[src/rtl/ff_array_pkg.sv]
// ff_array_pkg: shared types and helpers for the ff_array block.
//   mode_t   - operating-mode encoding sampled on the 2-bit mode port
//   jk_apply - one-bit JK next-state rule, shared by the cell and the
//              next-state predictor in the top
package ff_array_pkg;

  typedef enum logic [1:0] {
    MODE_JK  = 2'b00,
    MODE_T   = 2'b01,
    MODE_SR  = 2'b10,
    MODE_CNT = 2'b11
  } mode_t;

  // Next value of a single JK bit: 00 hold, 01 clear, 10 set, 11 toggle.
  function automatic logic jk_apply(input logic q_cur, input logic j_in, input logic k_in);
    logic nxt;
    case ({j_in, k_in})
      2'b00:   nxt = q_cur;
      2'b01:   nxt = 1'b0;
      2'b10:   nxt = 1'b1;
      2'b11:   nxt = ~q_cur;
      default: nxt = q_cur;
    endcase
    return nxt;
  endfunction

endpackage

[src/rtl/ff_array_jk_cell.sv]
// jk_cell: one-bit JK flip-flop with parallel load.
//   clk     - rising-edge clock
//   reset   - asynchronous active-high reset, loads RST_VAL
//   load, d - parallel load; overrides j/k when load=1
//   j, k    - JK inputs (00 hold, 01 clear, 10 set, 11 toggle)
//   q       - registered state
module jk_cell
  import ff_array_pkg::*;
#(
  parameter logic RST_VAL = 1'b0
) (
  input  logic clk,
  input  logic reset,
  input  logic load,
  input  logic d,
  input  logic j,
  input  logic k,
  output logic q
);

  logic q_r;

  // State bit: reset value, else load, else JK rule.
  always_ff @(posedge clk or posedge reset) begin
    if (reset) begin
      q_r <= RST_VAL;
    end else if (load) begin
      q_r <= d;
    end else begin
      q_r <= jk_apply(q_r, j, k);
    end
  end

  assign q = q_r;

endmodule

[src/rtl/ff_array.sv]
// ff_array: WIDTH-bit flip-flop array built from jk_cell instances. Each
// mode is translated into per-bit {j,k} drive for the cells.
//   clk      - rising-edge clock
//   reset    - asynchronous active-high reset (q=RESET_VAL, flags cleared)
//   en       - enables the mode-driven update
//   mode     - 00 JK, 01 T, 10 SR, 11 COUNT
//   j, k     - per-bit J/T/S and K/R inputs
//   load, d  - parallel load, has priority over en
//   up       - COUNT direction (1 up, 0 down)
//   q, qbar  - registered state and its combinational complement
//   tc       - registered pulse on a COUNT wrap edge
//   changed  - registered flag, q changed on the last edge
//   err      - sticky SR-conflict flag, cleared by load
module ff_array
  import ff_array_pkg::*;
#(
  parameter int               WIDTH     = 8,
  parameter logic [WIDTH-1:0] RESET_VAL = {WIDTH{1'b0}}
) (
  input  logic             clk,
  input  logic             reset,
  input  logic             en,
  input  logic [1:0]       mode,
  input  logic [WIDTH-1:0] j,
  input  logic [WIDTH-1:0] k,
  input  logic             load,
  input  logic [WIDTH-1:0] d,
  input  logic             up,
  output logic [WIDTH-1:0] q,
  output logic [WIDTH-1:0] qbar,
  output logic             tc,
  output logic             changed,
  output logic             err
);

  mode_t            mode_s;
  logic [WIDTH-1:0] q_s;
  logic [WIDTH-1:0] carry_s;
  logic [WIDTH-1:0] cj_s;
  logic [WIDTH-1:0] ck_s;
  logic [WIDTH-1:0] q_next_s;
  logic             wrap_s;
  logic             sr_conflict_s;
  logic             tc_r;
  logic             changed_r;
  logic             err_r;

  assign mode_s = mode_t'(mode);

  // Toggle chain for COUNT: bit i toggles when all lower bits are 1 (up) or 0 (down).
  always_comb begin
    carry_s    = {WIDTH{1'b0}};
    carry_s[0] = 1'b1;
    for (int i = 1; i < WIDTH; i++) begin
      if (up) begin
        carry_s[i] = carry_s[i-1] & q_s[i-1];
      end else begin
        carry_s[i] = carry_s[i-1] & ~q_s[i-1];
      end
    end
  end

  // A wrap happens when every bit toggles: all-ones going up, all-zeros going down.
  assign wrap_s = up ? (&q_s) : ~(|q_s);

  // Map the selected mode onto per-bit {j,k}; en=0 forces hold.
  always_comb begin
    cj_s = {WIDTH{1'b0}};
    ck_s = {WIDTH{1'b0}};
    if (en) begin
      case (mode_s)
        MODE_JK: begin
          cj_s = j;
          ck_s = k;
        end
        MODE_T: begin
          cj_s = j;
          ck_s = j;
        end
        MODE_SR: begin
          // S=R=1 is a conflict: mask both to hold the bit.
          cj_s = j & ~k;
          ck_s = k & ~j;
        end
        MODE_CNT: begin
          cj_s = carry_s;
          ck_s = carry_s;
        end
        default: begin
          cj_s = {WIDTH{1'b0}};
          ck_s = {WIDTH{1'b0}};
        end
      endcase
    end else begin
      cj_s = {WIDTH{1'b0}};
      ck_s = {WIDTH{1'b0}};
    end
  end

  assign sr_conflict_s = en && (mode_s == MODE_SR) && (|(j & k));

  // Predict the value the cells will take, used only for the changed flag.
  always_comb begin
    q_next_s = q_s;
    if (load) begin
      q_next_s = d;
    end else begin
      for (int i = 0; i < WIDTH; i++) begin
        q_next_s[i] = jk_apply(q_s[i], cj_s[i], ck_s[i]);
      end
    end
  end

  genvar gi;
  generate
    for (gi = 0; gi < WIDTH; gi++) begin : g_cell
      jk_cell #(
        .RST_VAL (RESET_VAL[gi])
      ) u_cell (
        .clk   (clk),
        .reset (reset),
        .load  (load),
        .d     (d[gi]),
        .j     (cj_s[gi]),
        .k     (ck_s[gi]),
        .q     (q_s[gi])
      );
    end
  endgenerate

  // Status flags: terminal count, changed, and sticky SR error.
  always_ff @(posedge clk or posedge reset) begin
    if (reset) begin
      tc_r      <= 1'b0;
      changed_r <= 1'b0;
      err_r     <= 1'b0;
    end else begin
      changed_r <= (q_next_s != q_s);
      if (load) begin
        tc_r  <= 1'b0;
        err_r <= 1'b0;
      end else begin
        tc_r  <= en && (mode_s == MODE_CNT) && wrap_s;
        err_r <= err_r | sr_conflict_s;
      end
    end
  end

  assign q       = q_s;
  assign qbar    = ~q_s;
  assign tc      = tc_r;
  assign changed = changed_r;
  assign err     = err_r;

endmodule

[config.mk]
export PLATFORM = asap7
export DESIGN_NAME = ff_array
export DESIGN_NICKNAME = d
export VERILOG_FILES = /design/src/rtl/ff_array_pkg.sv /design/src/rtl/ff_array_jk_cell.sv /design/src/rtl/ff_array.sv
export SDC_FILE = /design/constraint.sdc
export NUM_CORES = 1
export LEC_CHECK = 0
export BUFFER_PORTS_ARGS = -buffer_cell BUFx3_ASAP7_75t_R
export CORE_ASPECT_RATIO = 1.75
export CORE_MARGIN = 1
export CORE_UTILIZATION = 50
export CORNER = WC
export DETAILED_ROUTE_END_ITERATION = 10
export PLACE_DENSITY = 0.78
export SETUP_SLACK_MARGIN = 30.0
export SKIP_LAST_GASP = 1
export SYNTH_ARGS = -nofsm -noshare
export SYNTH_HDL_FRONTEND = slang
export SYNTH_SLANG_ARGS = --single-unit
[constraint.sdc]
# times in ps, capacitances in fF
create_clock -name clk -period 605 [get_ports clk]
set_clock_uncertainty 5 [all_clocks]
set_input_delay 30.25 -clock clk [delete_from_list [all_inputs] [get_ports clk]]
set_output_delay 30.25 -clock clk [all_outputs]
set_load 1 [all_outputs]
### Word-level counts from Yosys, hierarchy flattened

Cells that the tools add are included.

* bits in registers: 11
* input port bits: 31
* output and inout port bits: 19
* logic and storage cells: 115

* eq/ne operators: 28
* muxes and demuxes: 31
* bitwise operators: 28
* reductions and logical operators: 17

Operators with widths (count)
* $eq A2 B2 Y1 const B: 18
* $pmux W1 S4: 8
* $pmux W8 S4: 1
* $and A8 B8 Y8: 3
* $mux W8: 3
* $not A8 Y8: 3
* $pmux W8 S3: 1
* $eq A2 B1 Y1 const B: 9
* $logic_not A2 Y1: 9
* $mux W1: 18
* $reduce_or A8 Y1: 2
* $and A1 B1 Y1: 12
* $not A1 Y1: 9
* $ne A8 B8 Y1: 1
* $reduce_and A8 Y1: 1
* $logic_and A1 B1 Y1: 4
* $reduce_or A2 Y1: 1
* $or A1 B1 Y1: 1

### Depth between registers and ports, before layout

Gate-level depths: netlist (run 1).

* depth in word-level cells: 20
* mapped depth: 9
* gate-level depth less buffers: 7

### Modules after synthesis

A second synthesis (run 1) with hierarchy kept.

* cell total of the unflattened synthesis: 252
* area, all modules: 24.990 µm²

Modules (own cells, without submodules)
* ff_array: times used 1, cells an instance 180, area an instance 17.642 µm², seq. area each 1.137 µm²
* jk_cell: times used 8, cells an instance 9, area an instance 0.919 µm², seq. area each 0.379 µm²

### Worst setup path after synthesis (run 1)

No wires, ideal clock.

* path type: reg-to-reg
* start point: register g_cell[1].u_cell.q_r
* end point: register changed_r, in the netlist changed
* setup time: 13.8 ps
* arrival: 456.2 ps
* required time: 586.2 ps
* slack: 130.0 ps
* stages on the path, launching flop included: 7
* path buffers: 0
* period minus slack after synthesis: 475.0 ps
* cells stage by stage: DFFASRHQNx1 -> XNOR2x2 -> OR5x1 -> AO22x1 -> OR4x1 -> OR3x1 -> OR4x1

* cells in the longest elaborated chain, start to end: 19
* elaborated cells between the ends (all ways): 56
* classes of those cells: eq/ne: 19; mux: 18; bitwise: 13; reduce/logical: 6

RTL lines
* from (decl): line ff_array_jk_cell.sv:21 `logic q_r;`
* from (signal assigned): line ff_array_jk_cell.sv:30 `q_r <= jk_apply(q_r, j, k);`
* $not A1 Y1: line ff_array_pkg.sv:21, ff_array.sv:58
* $and A1 B1 Y1: line ff_array.sv:58 `carry_s[i] = carry_s[i-1] & ~q_s[i-1];`
* $mux W1: line ff_array.sv:55 `if (up) begin`
* $and A1 B1 Y1, on equally long branches: line ff_array.sv:58, ff_array.sv:56
* $mux W1: line ff_array.sv:55
* $and A1 B1 Y1, on equally long branches: line ff_array.sv:58, ff_array.sv:56
* $mux W1: line ff_array.sv:55
* $and A1 B1 Y1, on equally long branches: line ff_array.sv:58, ff_array.sv:56
* [... 3 more ...]
* $and A1 B1 Y1, on equally long branches: line ff_array.sv:58, ff_array.sv:56
* $mux W1: line ff_array.sv:55
* $pmux W8 S4 / $pmux W8 S3 (equally long branches): line ff_array.sv:71 `case (mode_s)`
* $mux W8: line ff_array.sv:70 `if (en) begin`
* $eq A2 B2 Y1, or another cell as far along: line ff_array_pkg.sv:17 `case ({j_in, k_in})`
* $pmux W1 S4
* $mux W8: line ff_array.sv:105 `if (load) begin`
* $ne A8 B8 Y1 (*): line ff_array.sv:138 `changed_r <= (q_next_s != q_s);`
* to (signal assigned): line ff_array.sv:138
* to (decl): line ff_array.sv:45 `logic changed_r;`

Mark *: on every way between the ends. The rest lies on a longest branch, timed or not.

### Final worst setup path (run 1)

* start point: register g_cell[3].u_cell.q_r
* end point: register changed_r, in the netlist changed

* cells in the longest elaborated chain, start to end: 15
* elaborated cells between the ends (all ways): 40
* classes of those cells: eq/ne: 13; mux: 14; bitwise: 9; reduce/logical: 4

RTL lines (line)
* from (decl): ff_array_jk_cell.sv:21
* from (signal assigned): ff_array_jk_cell.sv:30
* $not A1 Y1: ff_array_pkg.sv:21, ff_array.sv:58
* $and A1 B1 Y1: ff_array.sv:58
* $mux W1: ff_array.sv:55
* $and A1 B1 Y1, on equally long branches: ff_array.sv:58, ff_array.sv:56
* $mux W1: ff_array.sv:55
* $and A1 B1 Y1, on equally long branches: ff_array.sv:58, ff_array.sv:56
* $mux W1: ff_array.sv:55
* $and A1 B1 Y1, on equally long branches: ff_array.sv:58, ff_array.sv:56
* $mux W1: ff_array.sv:55
* $pmux W8 S4 / $pmux W8 S3 (equally long branches): ff_array.sv:71
* $mux W8: ff_array.sv:70
* $eq A2 B2 Y1, or another cell as far along: ff_array_pkg.sv:17
* $pmux W1 S4
* $mux W8: ff_array.sv:105
* $ne A8 B8 Y1 (*): ff_array.sv:138

Marks and branches as above.

==> results_tabular.tex, run 1 <==
\begin{tabular}{lr}
\hline
Metric & Value \\
\hline
\multicolumn{2}{l}{\textbf{Run status}} \\
\quad Outcome & finished, final reports clean \\
\multicolumn{2}{l}{\textbf{Routing}} \\
\quad Average via count per standard cell & 6.26 \\
\quad Number of vias after detailed routing & 1935 \\
\quad 1st-pass router iterations & 3 \\
\quad M2 Wirelength & $\sim$160 microns \\
\quad Antenna Violating Nets Remaining & 0 \\
\quad Starting DRC count in detailed routing & 52 \\
\quad M3 wire length & 279 microns \\
\quad M4 WL post-DR & 38 microns \\
\quad Routed wire length & 503 microns \\
\quad \# DRC & 0 \\
\quad Routed wire per std cell & 1.63 microns \\
\multicolumn{2}{l}{\textbf{Clock tree}} \\
\quad Clock Sinks & 11 \\
\quad CTS buffer count & 3 \\
\quad Source-to-sink clock delay at the later pin of the worst-skew pair & 59 ps \\
\quad Post-cts repair resize count & 0 \\
\quad CTS Root Cell & BUFx2 \\
\quad Depth of the CTS H-tree & 1 \\
\quad Largest buffer count on any clock path & 2 \\
\quad Clock tree from TritonCTS & built \\
\quad Post-CTS clock slew at the launch and capture registers of the worst setup and hold paths & 30 ps \\
\multicolumn{2}{l}{\textbf{Pwr}} \\
\quad Largest voltage drop on the vdd net & around 1.1 mV \\
\quad Static Leak & 284 nW \\
\quad Pwr Total & about 65 uW \\
\quad Power per standard cell area & roughly 2300 nW/um\^{}2 \\
\multicolumn{2}{l}{\textbf{Place}} \\
\quad Buffers on Ports & 49 \\
\quad Dpl hpwl & 428 microns \\
\quad Total placed cells including tap cells & between 200 and 300 \\
\quad Routability congestion estimate & 0.503 \\
\quad Post-Place Worst Slack & 88.9 ps \\
\quad Placed Area & around 27 sq um \\
\multicolumn{2}{l}{\textbf{Global route}} \\
\quad Wire length of the first global-routing pass & 832 microns \\
\quad Number of global-route vias before repair & 1883 \\
\quad Largest net degree at the start of global routing & 24 \\
\quad GR Overflow Total & 0 \\
\quad All-Layer GR Usage & 0.0825 \\
\multicolumn{2}{l}{\textbf{Timing}} \\
\quad Setup TNS after final layout & 0 ps \\
\quad Worst-Margin Slew & about 170 ps \\
\quad Final Setup Violations & 0 \\
\quad Final count of hold timing violations & 0 \\
\quad Relative max-transition margin & 0.479 \\
\quad Pins Over Slew Limit & 0 \\
\quad Final worst-path setup slack & 87.5 ps \\
\quad Final critical-path required period & roughly 520 ps \\
\quad Unrepaired setup endpoints after global routing & false \\
\quad Fmax & 1930 MHz \\
\quad Final worst path period share & 0.855 \\
\multicolumn{2}{l}{\textbf{Worst hold path}} \\
\quad Hold endpoint & g\_cell[0].u\_cell.q\$\_DFF\_PP0\_ \\
\quad HP Class & primary input to flip-flop \\
\quad Count of cells along the worst hold path & 4 \\
\quad Startpoint of the most critical hold path & d[0] \\
\multicolumn{2}{l}{\textbf{Critical path}} \\
\quad Critical Path Start Type & flip-flop \\
\quad Register-to-register path setup slack & 87 ps \\
\quad Sort of element at the end of the critical path & flip-flop \\
\quad Worst r2r dst & changed\$\_DFF\_PP0\_ \\
\quad Startpoint of the worst-slack reg-to-reg timing path & g\_cell[3].u\_cell.q\$\_DFF\_PP0\_ \\
\quad Critical path data arrival time & 566 ps \\
\quad Type of the worst setup path & flip-flop to flip-flop \\
\quad CP required & 653 ps \\
\quad Number of cells traversed by the worst register-to-register path & 7 \\
\quad Maximum fanout count along the critical path & 10 \\
\multicolumn{2}{l}{\textbf{Cells and area}} \\
\quad Layout fillers & 286 \\
\quad Final layout net count & 277 \\
\quad Number of non-filler instances in the completed layout & 309 \\
\quad Area growth from synthesis to layout & 23.8\% \\
\quad Ratio of cells with drive above 1 in the final layout & 0.429 \\
\quad Ant diodes & 0 \\
\quad Final Cell Area & 27.9 sq um \\
\multicolumn{2}{l}{\textbf{Logic synthesis}} \\
\quad Most frequently used cell type in the post-synthesis netlist & AO21x1 \\
\quad Post-synth top flop & DFFASRHQNx1 \\
\quad Share of synthesized registers carrying an async set or reset & 1.00 \\
\quad Area contributors post-synth & DFFASRHQNx1 (18\%), OA21x2 (7.7\%), AO21x1 (7.4\%) \\
\quad Post-synthesis sequential area ratio & 0.185 \\
\quad Post-synth top area cell & DFFASRHQNx1 \\
\quad Leading post-synthesis cells by instance count & AO21x1 (19), OA21x2 (17), BUFx2 (15), NOR2x1 (15) \\
\quad Post-Synthesis Mean Instance Area & 0.115 sq um \\
\quad Top-area cell type share of the netlist area & 0.185 \\
\quad Syn Std Cell Area & 22.6 sq um \\
\quad Flop and latch count out of synthesis & 11 \\
\quad Count of mapped cells out of synthesis & a little under 200 \\
\quad Count of warnings emitted by yosys & 1 \\
\quad Post-synth cell types & 35 \\
\multicolumn{2}{l}{\textbf{Floorplan}} \\
\quad Die Area & 77.1 sq um \\
\quad Die Ht & about 11 microns \\
\quad Count of pins on the block boundary & 50 \\
\quad Standard-cell row count & 32 \\
\quad Core ar. & 43.4 sq um \\
\quad Effective utilization at floorplan & 0.520 \\
\quad X dimension of the die & 7.08 microns \\
\multicolumn{2}{l}{\textbf{Run}} \\
\quad Count of maximum capacitance violations & 0 \\
\hline
\end{tabular}
-- layout by cell type (no fill, tap or decap), drive strengths merged, types with 2 or more instances in the layout --
cell type and instances:
BUF 62, AO21 19, INV 19, OA21 17
NOR2 15, OR3 13, DFFASRHQN 11, TIEHI 11
AND3 10, OAI21 8, AO22 8, AND4 8
OA211 7, OR4 5, AOI21 4, NAND2 4
XNOR2 4, AND2 3, AO221 3, AND5 3
XOR2 3, NOR3 2, AOI22 2
-- routing by layer --
metal,vias up,track usage,share of wire
M1,792,-,-
M2,1024,0.155,0.31
M3,92,0.181,0.55
M4,27,0.0239,0.076
M5,0,0.0381,0.054
M6,0,0,0
M7,-,0,0
-- worst max-delay path by stage --
stage | startpoint | end | slack [ps] | cells after the start
3_5_place_dp | g_cell[3].u_cell.q$_DFF_PP0_ | changed$_DFF_PP0_ | 89 | 7
2_1_floorplan | g_cell[1].u_cell.q$_DFF_PP0_ | changed$_DFF_PP0_ | 130 | 6
5_1_grt | g_cell[3].u_cell.q$_DFF_PP0_ | changed$_DFF_PP0_ | 71 | 7
4_1_cts | g_cell[3].u_cell.q$_DFF_PP0_ | changed$_DFF_PP0_ | 87 | 7
6_report | g_cell[3].u_cell.q$_DFF_PP0_ | changed$_DFF_PP0_ | 87 | 7
3_3_place_gp | g_cell[3].u_cell.q$_DFF_PP0_ | changed$_DFF_PP0_ | 94 | 7
-- sequential cells by signal, summed over array words and instances, names as in the netlist --
signal / count
err: 1
g_cell.u_cell.q: 8
tc: 1
changed: 1
-- stage by stage --
step / util / hold WS (ps)
floorplan: - / 32.9
global placement: 0.624 / 60.6
detailed placement: 0.624 / 60.6
CTS: 0.644 / 17.0
global route: 0.644 / 16.4
finish: 0.644 / 17.8
-- report_power, final --
group | switching, mW | total (mW) | leakage (nW) | internal [mW]
sequential | 0.00407 | 0.0194 | 26.9 | 0.0153
combinational | 0.0152 | 0.0352 | 254 | 0.0197
clock | 0.00521 | 0.0104 | 3.77 | 0.00520
total | 0.0245 | 0.0650 | 284 | 0.0402
-- cell families (layout without fill, tap and decap cells) --
group,after synthesis,in the layout,share of synthesized area
buffers and inverters,42,81,0.140
AOI/OAI and AO/OA,71,71,0.353
other,1,11,0.00194
and+or+nand+nor,64,64,0.269
xor gates and xnor gates,7,7,0.0504
DFF,11,11,0.185
-- final cells by class --
type                            instances  area [sq um]  share of cell area
Clock buffer                            4         0.292              0.0104
Tap cell                               64          1.87              0.0668
Multi-Input combinational cell        142          15.2               0.544
Timing Repair Buffer                   58          4.94               0.177
Tie cell                               11         0.481              0.0172
Sequential cell                        11          4.17               0.149
Inverter                               19         0.991              0.0355
-- critical path: stages, from the launching register on --
cell,delay [ps]
DFFASRHQNx1,155
XOR2x1,62
OAI21x1,23
OR5x1,70
AO22x1,42
OR4x1,55
OR3x1,42
OR4x1,57
-- repair_timing --
action,4_1_cts,5_1_grt
setup endpoints to repair,0,0
setup buffers,0,0
hold buffers,8,0
hold endpoints to repair,18,0
Power figures use the tool's default switching activity.
==> run 2: changes to the inputs <==
--- a/config.mk
+++ b/config.mk
@@ -12,6 +12,7 @@
 export CORNER = WC
 export DETAILED_ROUTE_END_ITERATION = 10
 export PLACE_DENSITY = 0.78
+export RECOVER_POWER = 25
 export SETUP_SLACK_MARGIN = 30.0
 export SKIP_LAST_GASP = 1
 export SYNTH_ARGS = -nofsm -noshare
==> run 2 against run 1 <==
Via count stayed put. Critical path depth stayed put. Fmax did not move. Sequential share of layout area barely moved. Utilization hardly changed. Die area did not move. Design area hardly changed. Worst setup slack stayed put. Global-route usage did not move. Worst hold slack did not move. Highest routed layer unchanged.
==> results_tabular.tex, run 2 (synthesis results as in run 1) <==
\begin{tabular}{lr}
\hline
Metric & Value \\
\hline
\multicolumn{2}{l}{\textbf{Pwr}} \\
\quad Internal Pwr Total & 40.1 uW \\
\quad Clock network fraction of design power & 0.160 \\
\quad Pwr Total & 64.9 uW \\
\quad Portion of total power attributed to sequential cells & 0.299 \\
\quad Total net switching power & 24.5 uW \\
\quad Fraction of power spent switching nets & 0.377 \\
\quad Static Leak & about 280 nW \\
\quad Largest voltage drop on the vdd net & 1.06 mV \\
\quad Combinational cell fraction of total power & 0.541 \\
\quad Power per standard cell area & 2330 nW/um\^{}2 \\
\multicolumn{2}{l}{\textbf{Cells and area}} \\
\quad Number of flip-flops in the largest register & 8 \\
\quad Highest-count cells in the layout ignoring fill and taps & BUFx3 (48), AO21x1 (19), OA21x2 (17) \\
\quad Area growth from synthesis to layout & 23.7\% \\
\quad Finished Core Util & 0.643 \\
\quad Ratio of cells with drive above 1 in the final layout & 0.429 \\
\quad Number of non-filler instances in the completed layout & 309 \\
\quad Layout fillers & 287 \\
\quad Final layout net count & 277 \\
\quad Ant diodes & 0 \\
\quad Final Cell Area & $\sim$28 sq um \\
\quad Most frequent standard cell in the layout excluding fill and tap cells & BUFx3 \\
\multicolumn{2}{l}{\textbf{Place}} \\
\quad Buffers on Ports & between 40 and 50 \\
\quad Post-Place Worst Slack & 88.9 ps \\
\quad Routability congestion estimate & 0.503 \\
\quad Total placed cells including tap cells & 297 \\
\quad Dpl hpwl & 428 microns \\
\quad Placed Area & about 27 sq um \\
\multicolumn{2}{l}{\textbf{Routing}} \\
\quad M4 WL post-DR & 38 microns \\
\quad Average via count per standard cell & approximately 6.3 \\
\quad Starting DRC count in detailed routing & 52 \\
\quad M3 wire length & around 280 microns \\
\quad M2 Wirelength & between 150 and 200 microns \\
\quad Number of vias after detailed routing & a little under 2000 \\
\quad 1st-pass router iterations & 3 \\
\quad Routed wire length & 503 microns \\
\quad Antenna Violating Nets Remaining & 0 \\
\quad Routed wire per std cell & 1.63 microns \\
\quad \# DRC & 0 \\
\multicolumn{2}{l}{\textbf{Critical path}} \\
\quad Crit-path cells & XOR2x1, OAI21x1, OR5x1, AO22x1, OR4x1, OR3x1, OR4x1 \\
\quad Register-to-register path setup slack & about 90 ps \\
\quad Maximum fanout count along the critical path & 10 \\
\quad Most frequent cell on the critical path & OR4x1 \\
\quad Critical path data arrival time & 566 ps \\
\quad Crit path max-delay cell type & DFFASRHQNx1 \\
\quad CP required & 653 ps \\
\quad Critical path's largest stage delay & 155 ps \\
\quad Type of the worst setup path & flip-flop to flip-flop \\
\quad Critical Path Start Type & flip-flop \\
\quad Crit path max-delay family & simple AND/OR/NAND/NOR gates \\
\quad Sort of element at the end of the critical path & flip-flop \\
\quad Number of buffer and inverter stages on the critical path & 0 \\
\multicolumn{2}{l}{\textbf{Run status}} \\
\quad Outcome & finished, final reports clean \\
\multicolumn{2}{l}{\textbf{Timing}} \\
\quad Setup TNS after final layout & 0 ps \\
\quad Final critical-path required period & 518 ps \\
\quad Final worst-path setup slack & roughly 87 ps \\
\quad Pins Over Slew Limit & 0 \\
\quad Worst-Margin Slew & 167 ps \\
\quad Final Setup Violations & 0 \\
\quad Final worst path period share & 0.855 \\
\quad Unrepaired setup endpoints after global routing & false \\
\quad Fmax & 1930 MHz \\
\quad Relative max-transition margin & 0.479 \\
\quad Hold slack final & approximately 18 ps \\
\quad Final count of hold timing violations & 0 \\
\multicolumn{2}{l}{\textbf{Global route}} \\
\quad Largest net degree at the start of global routing & 24 \\
\quad All-Layer GR Usage & 0.0825 \\
\quad GR Overflow Total & 0 \\
\quad Wire length of the first global-routing pass & 832 microns \\
\quad Number of global-route vias before repair & about 1900 \\
\multicolumn{2}{l}{\textbf{Clock tree}} \\
\quad Depth of the CTS H-tree & 1 \\
\quad Post-CTS Setup Repair Bufs & 0 \\
\quad Largest buffer count on any clock path & 2 \\
\quad Clock Sinks & 11 \\
\quad CTS Root Cell & BUFx2 \\
\quad Post-CTS clock slew at the launch and capture registers of the worst setup and hold paths & 30 ps \\
\quad Source-to-sink clock delay at the later pin of the worst-skew pair & 59 ps \\
\quad CTS buffer count & 3 \\
\quad Clock tree from TritonCTS & built \\
\multicolumn{2}{l}{\textbf{Floorplan}} \\
\quad X dimension of the die & 7.08 microns \\
\quad Count of pins on the block boundary & 50 \\
\quad Standard-cell row count & 32 \\
\quad Effective utilization at floorplan & 0.520 \\
\quad Die Ht & 10.9 microns \\
\quad Core ar. & about 43 sq um \\
\quad Die Area & 77.1 sq um \\
\multicolumn{2}{l}{\textbf{Worst hold path}} \\
\quad HP Class & primary input to flip-flop \\
\multicolumn{2}{l}{\textbf{Run}} \\
\quad Count of maximum capacitance violations & 0 \\
\hline
\end{tabular}
[run 2: final timing paths]
path / from / end / cells after the start
min in group asynchronous: reset / g_cell[0].u_cell.q$_DFF_PP0_ / 3
worst min-delay path: d[0] / g_cell[0].u_cell.q$_DFF_PP0_ / 4
worst max-delay path: g_cell[3].u_cell.q$_DFF_PP0_ / changed$_DFF_PP0_ / 7
worst max register to register: g_cell[3].u_cell.q$_DFF_PP0_ / changed$_DFF_PP0_ / 7
max in group asynchronous: reset / g_cell[4].u_cell.q$_DFF_PP0_ / 3
worst min register to register: err$_DFF_PP0_ / err$_DFF_PP0_ / 2
[run 2: metal layers]
layer  part of all wire  GRT usage  up-vias
M4                0.076     0.0239       27
M2                 0.31      0.155     1024
M7                    0          0        -
M6                    0          0        0
M3                 0.55      0.181       92
M1                    -          -      792
M5                0.054     0.0381        0
[run 2: area by class of cell]
cell class,count,area [sq um],area share
clock buffers,4,0.292,0.0104
inverters,19,0.991,0.0355
tie cells,11,0.481,0.0172
well taps,64,1.87,0.0668
multi-input cells,142,15.2,0.544
repair buffers,58,4.93,0.177
flip-flops and latches,11,4.17,0.149
[run 2: worst register-to-register path, delay by kind of cell, from the launching register on]
| family | cells | stage delay (ps) |
|---|---|---|
| xor gates and xnor gates | 1 | 64 |
| DFF | 1 | 155 |
| and+or+nand+nor | 4 | 224 |
| AOI/OAI and AO/OA | 2 | 65 |
[run 2: power by group through the flow]
stage	sequential (mW)	clock (mW)	combinational, mW
3_3_place_gp	0.0196	0	0.0344
3_5_place_dp	0.0197	0	0.0346
4_1_cts	0.0194	0.0106	0.0353
6_report	0.0194	0.0104	0.0351
2_1_floorplan	0.0174	0	0.0287
5_1_grt	0.0196	0.0112	0.0371
[run 2: repair_timing]
action / 4_1_cts / 5_1_grt
gates resized for setup: 0 / 0
endpoints found under the setup margin: 0 / 0
hold endpoints to repair: 18 / 0
hold buffers: 8 / 0
==> run 3: changes to the inputs <==
--- a/config.mk
+++ b/config.mk
@@ -11,6 +11,7 @@
 export CORE_UTILIZATION = 50
 export CORNER = WC
 export DETAILED_ROUTE_END_ITERATION = 10
+export MAX_ROUTING_LAYER = M5
 export PLACE_DENSITY = 0.78
 export RECOVER_POWER = 25
 export SETUP_SLACK_MARGIN = 30.0
==> run 3 against run 2 <==
Worst hold slack gained 1.4 ps. Critical path depth is the same. Non-clock buffer count is the same. Largest power group unchanged. Utilization is the same. Highest routed layer unchanged. Sequential cell count is the same. Register-to-register slack is essentially flat. Routed wire length is the same. Global-route usage grew 2.5 points. Via count grew 1.6%. Die area is the same. Clock power is essentially flat. Fmax grew 0.20%.
==> results_tabular.tex, run 3 (synthesis results as in run 1) <==
\begin{tabular}{lr}
\hline
Metric & Value \\
\hline
\multicolumn{2}{l}{\textbf{Run status}} \\
\quad Outcome & finished, final reports clean \\
\multicolumn{2}{l}{\textbf{Critical path}} \\
\quad Sort of element at the end of the critical path & flip-flop \\
\quad Crit-path cells & XOR2x1, OAI21x1, OR5x1, AO22x1, OR4x1, OR3x1, OR4x1 \\
\quad CP required & 654 ps \\
\quad Crit path max-delay cell type & DFFASRHQNx1 \\
\quad Type of the worst setup path & flip-flop to flip-flop \\
\quad Critical Path Start Type & flip-flop \\
\quad Critical path's largest stage delay & 154 ps \\
\quad Number of buffer and inverter stages on the critical path & 0 \\
\quad Critical path data arrival time & 565 ps \\
\quad Most frequent cell on the critical path & OR4x1 \\
\quad Crit path max-delay family & simple AND/OR/NAND/NOR gates \\
\quad Maximum fanout count along the critical path & 10 \\
\multicolumn{2}{l}{\textbf{Pwr}} \\
\quad Largest voltage drop on the vdd net & roughly 1.0 mV \\
\quad Pwr Total & 64.8 uW \\
\quad Static Leak & around 280 nW \\
\quad Power per standard cell area & 2320 nW/um\^{}2 \\
\multicolumn{2}{l}{\textbf{Clock tree}} \\
\quad CTS Root Cell & BUFx2 \\
\quad Depth of the CTS H-tree & 1 \\
\quad Clock tree from TritonCTS & built \\
\quad Clock Sinks & 11 \\
\quad CTS buffer count & 3 \\
\quad Largest buffer count on any clock path & 2 \\
\quad Post-CTS clock slew at the launch and capture registers of the worst setup and hold paths & a little under 30 ps \\
\quad Source-to-sink clock delay at the later pin of the worst-skew pair & $\sim$58 ps \\
\multicolumn{2}{l}{\textbf{Cells and area}} \\
\quad Ratio of cells with drive above 1 in the final layout & 0.429 \\
\quad Number of non-filler instances in the completed layout & 309 \\
\quad Most frequent standard cell in the layout excluding fill and tap cells & BUFx3 \\
\quad Number of flip-flops in the largest register & 8 \\
\quad Final layout net count & about 280 \\
\quad Ant diodes & 0 \\
\quad Highest-count cells in the layout ignoring fill and taps & BUFx3 (48), AO21x1 (19), OA21x2 (17) \\
\quad Area growth from synthesis to layout & 23.7\% \\
\quad Finished Core Util & 0.643 \\
\multicolumn{2}{l}{\textbf{Global route}} \\
\quad Largest net degree at the start of global routing & 24 \\
\quad Number of global-route vias before repair & approximately 1900 \\
\quad All-Layer GR Usage & 0.108 \\
\quad Wire length of the first global-routing pass & 843 microns \\
\quad GR Overflow Total & 0 \\
\multicolumn{2}{l}{\textbf{Floorplan}} \\
\quad Standard-cell row count & 32 \\
\quad Core ar. & 43.4 sq um \\
\quad Count of pins on the block boundary & 50 \\
\quad X dimension of the die & 7.08 microns \\
\quad Effective utilization at floorplan & 0.520 \\
\quad Die Area & 77.1 sq um \\
\quad Die Ht & 10.9 microns \\
\multicolumn{2}{l}{\textbf{Routing}} \\
\quad M4 WL post-DR & 29 microns \\
\quad Average via count per standard cell & 6.36 \\
\quad 1st-pass router iterations & 2 \\
\quad Routed wire length & 503 microns \\
\quad Number of vias after detailed routing & 1966 \\
\quad Starting DRC count in detailed routing & 41 \\
\quad \# DRC & 0 \\
\quad M3 wire length & about 290 microns \\
\quad M2 Wirelength & between 150 and 200 microns \\
\quad Antenna Violating Nets Remaining & 0 \\
\quad Routed wire per std cell & between 1.5 and 2 microns \\
\multicolumn{2}{l}{\textbf{Place}} \\
\quad Buffers on Ports & between 40 and 50 \\
\quad Post-Place Worst Slack & between 80 and 90 ps \\
\quad Total placed cells including tap cells & approximately 300 \\
\quad Dpl hpwl & between 400 and 500 microns \\
\quad Routability congestion estimate & 0.536 \\
\multicolumn{2}{l}{\textbf{Timing}} \\
\quad Final count of hold timing violations & 0 \\
\quad Final Setup Violations & 0 \\
\quad Final critical-path required period & 516 ps \\
\quad Pins Over Slew Limit & 0 \\
\quad Setup TNS after final layout & 0 ps \\
\quad Relative max-transition margin & 0.487 \\
\quad Worst-Margin Slew & 164 ps \\
\quad Unrepaired setup endpoints after global routing & false \\
\quad Final worst-path setup slack & 88.5 ps \\
\quad Final worst path period share & 0.854 \\
\quad Fmax & 1940 MHz \\
\multicolumn{2}{l}{\textbf{Worst hold path}} \\
\quad HP Class & primary input to flip-flop \\
\multicolumn{2}{l}{\textbf{Run}} \\
\quad Count of maximum capacitance violations & 0 \\
\hline
\end{tabular}
==> run 3: stage by stage <==
stage	cell area (sq um)	hold slack, ps
3_5_place_dp	27.1	60.6
5_1_grt	27.9	18.4
2_1_floorplan	23.0	32.9
4_1_cts	27.9	16.7
6_report	27.9	19.2
3_3_place_gp	27.1	60.6
==> run 3: timing repair <==
action	CTS	global route
endpoints found under the setup margin	0	0
hold buffers	8	0
hold endpoints to repair	18	0
setup buffers	0	0
gates resized for setup	0	0
==> run 3: final cells by class <==
cell class	instances	area, sq um
Tap cell	64	1.87
Tie cell	11	0.481
Clock buffer	4	0.292
Timing Repair Buffer	58	4.93
Fill cell	287	15.5
Sequential cell	11	4.17
Inverter	19	0.991
Multi-Input combinational cell	142	15.2
==> run 3: tightest hold or removal path: stages <==
cell	delay (ps)
BUFx3	21
INVx1	13
NAND2x1	13
AND2x2	30
==> run 3: path summary, 6_finish.rpt <==
path | from | endpoint | slack [ps] | depth (start not counted)
worst max-delay path | g_cell[3].u_cell.q$_DFF_PP0_ | changed$_DFF_PP0_ | 89 | 7
worst max register to register | g_cell[3].u_cell.q$_DFF_PP0_ | changed$_DFF_PP0_ | 89 | 7
max in group asynchronous | reset | g_cell[4].u_cell.q$_DFF_PP0_ | 539 | 3
worst min-delay path | d[0] | g_cell[0].u_cell.q$_DFF_PP0_ | 19 | 4
worst min register to register | err$_DFF_PP0_ | err$_DFF_PP0_ | 104 | 2
min in group asynchronous | reset | g_cell[1].u_cell.q$_DFF_PP0_ | 20 | 3
==> run 3: routing by layer <==
layer,GRT usage,up-vias,part of all wire
M1,-,792,-
M2,0.160,1051,0.33
M3,0.189,94,0.57
M4,0.0130,29,0.058
M5,0.0329,0,0.044
M6,-,0,0
M7,-,-,0
==> run 3: report_power, final <==
part / leakage, nW / internal, mW / total [mW] / switching, mW
registers: 26.9 / 0.0153 / 0.0194 / 0.00404
clock network: 3.77 / 0.00520 / 0.0103 / 0.00511
logic: 253 / 0.0196 / 0.0351 / 0.0152
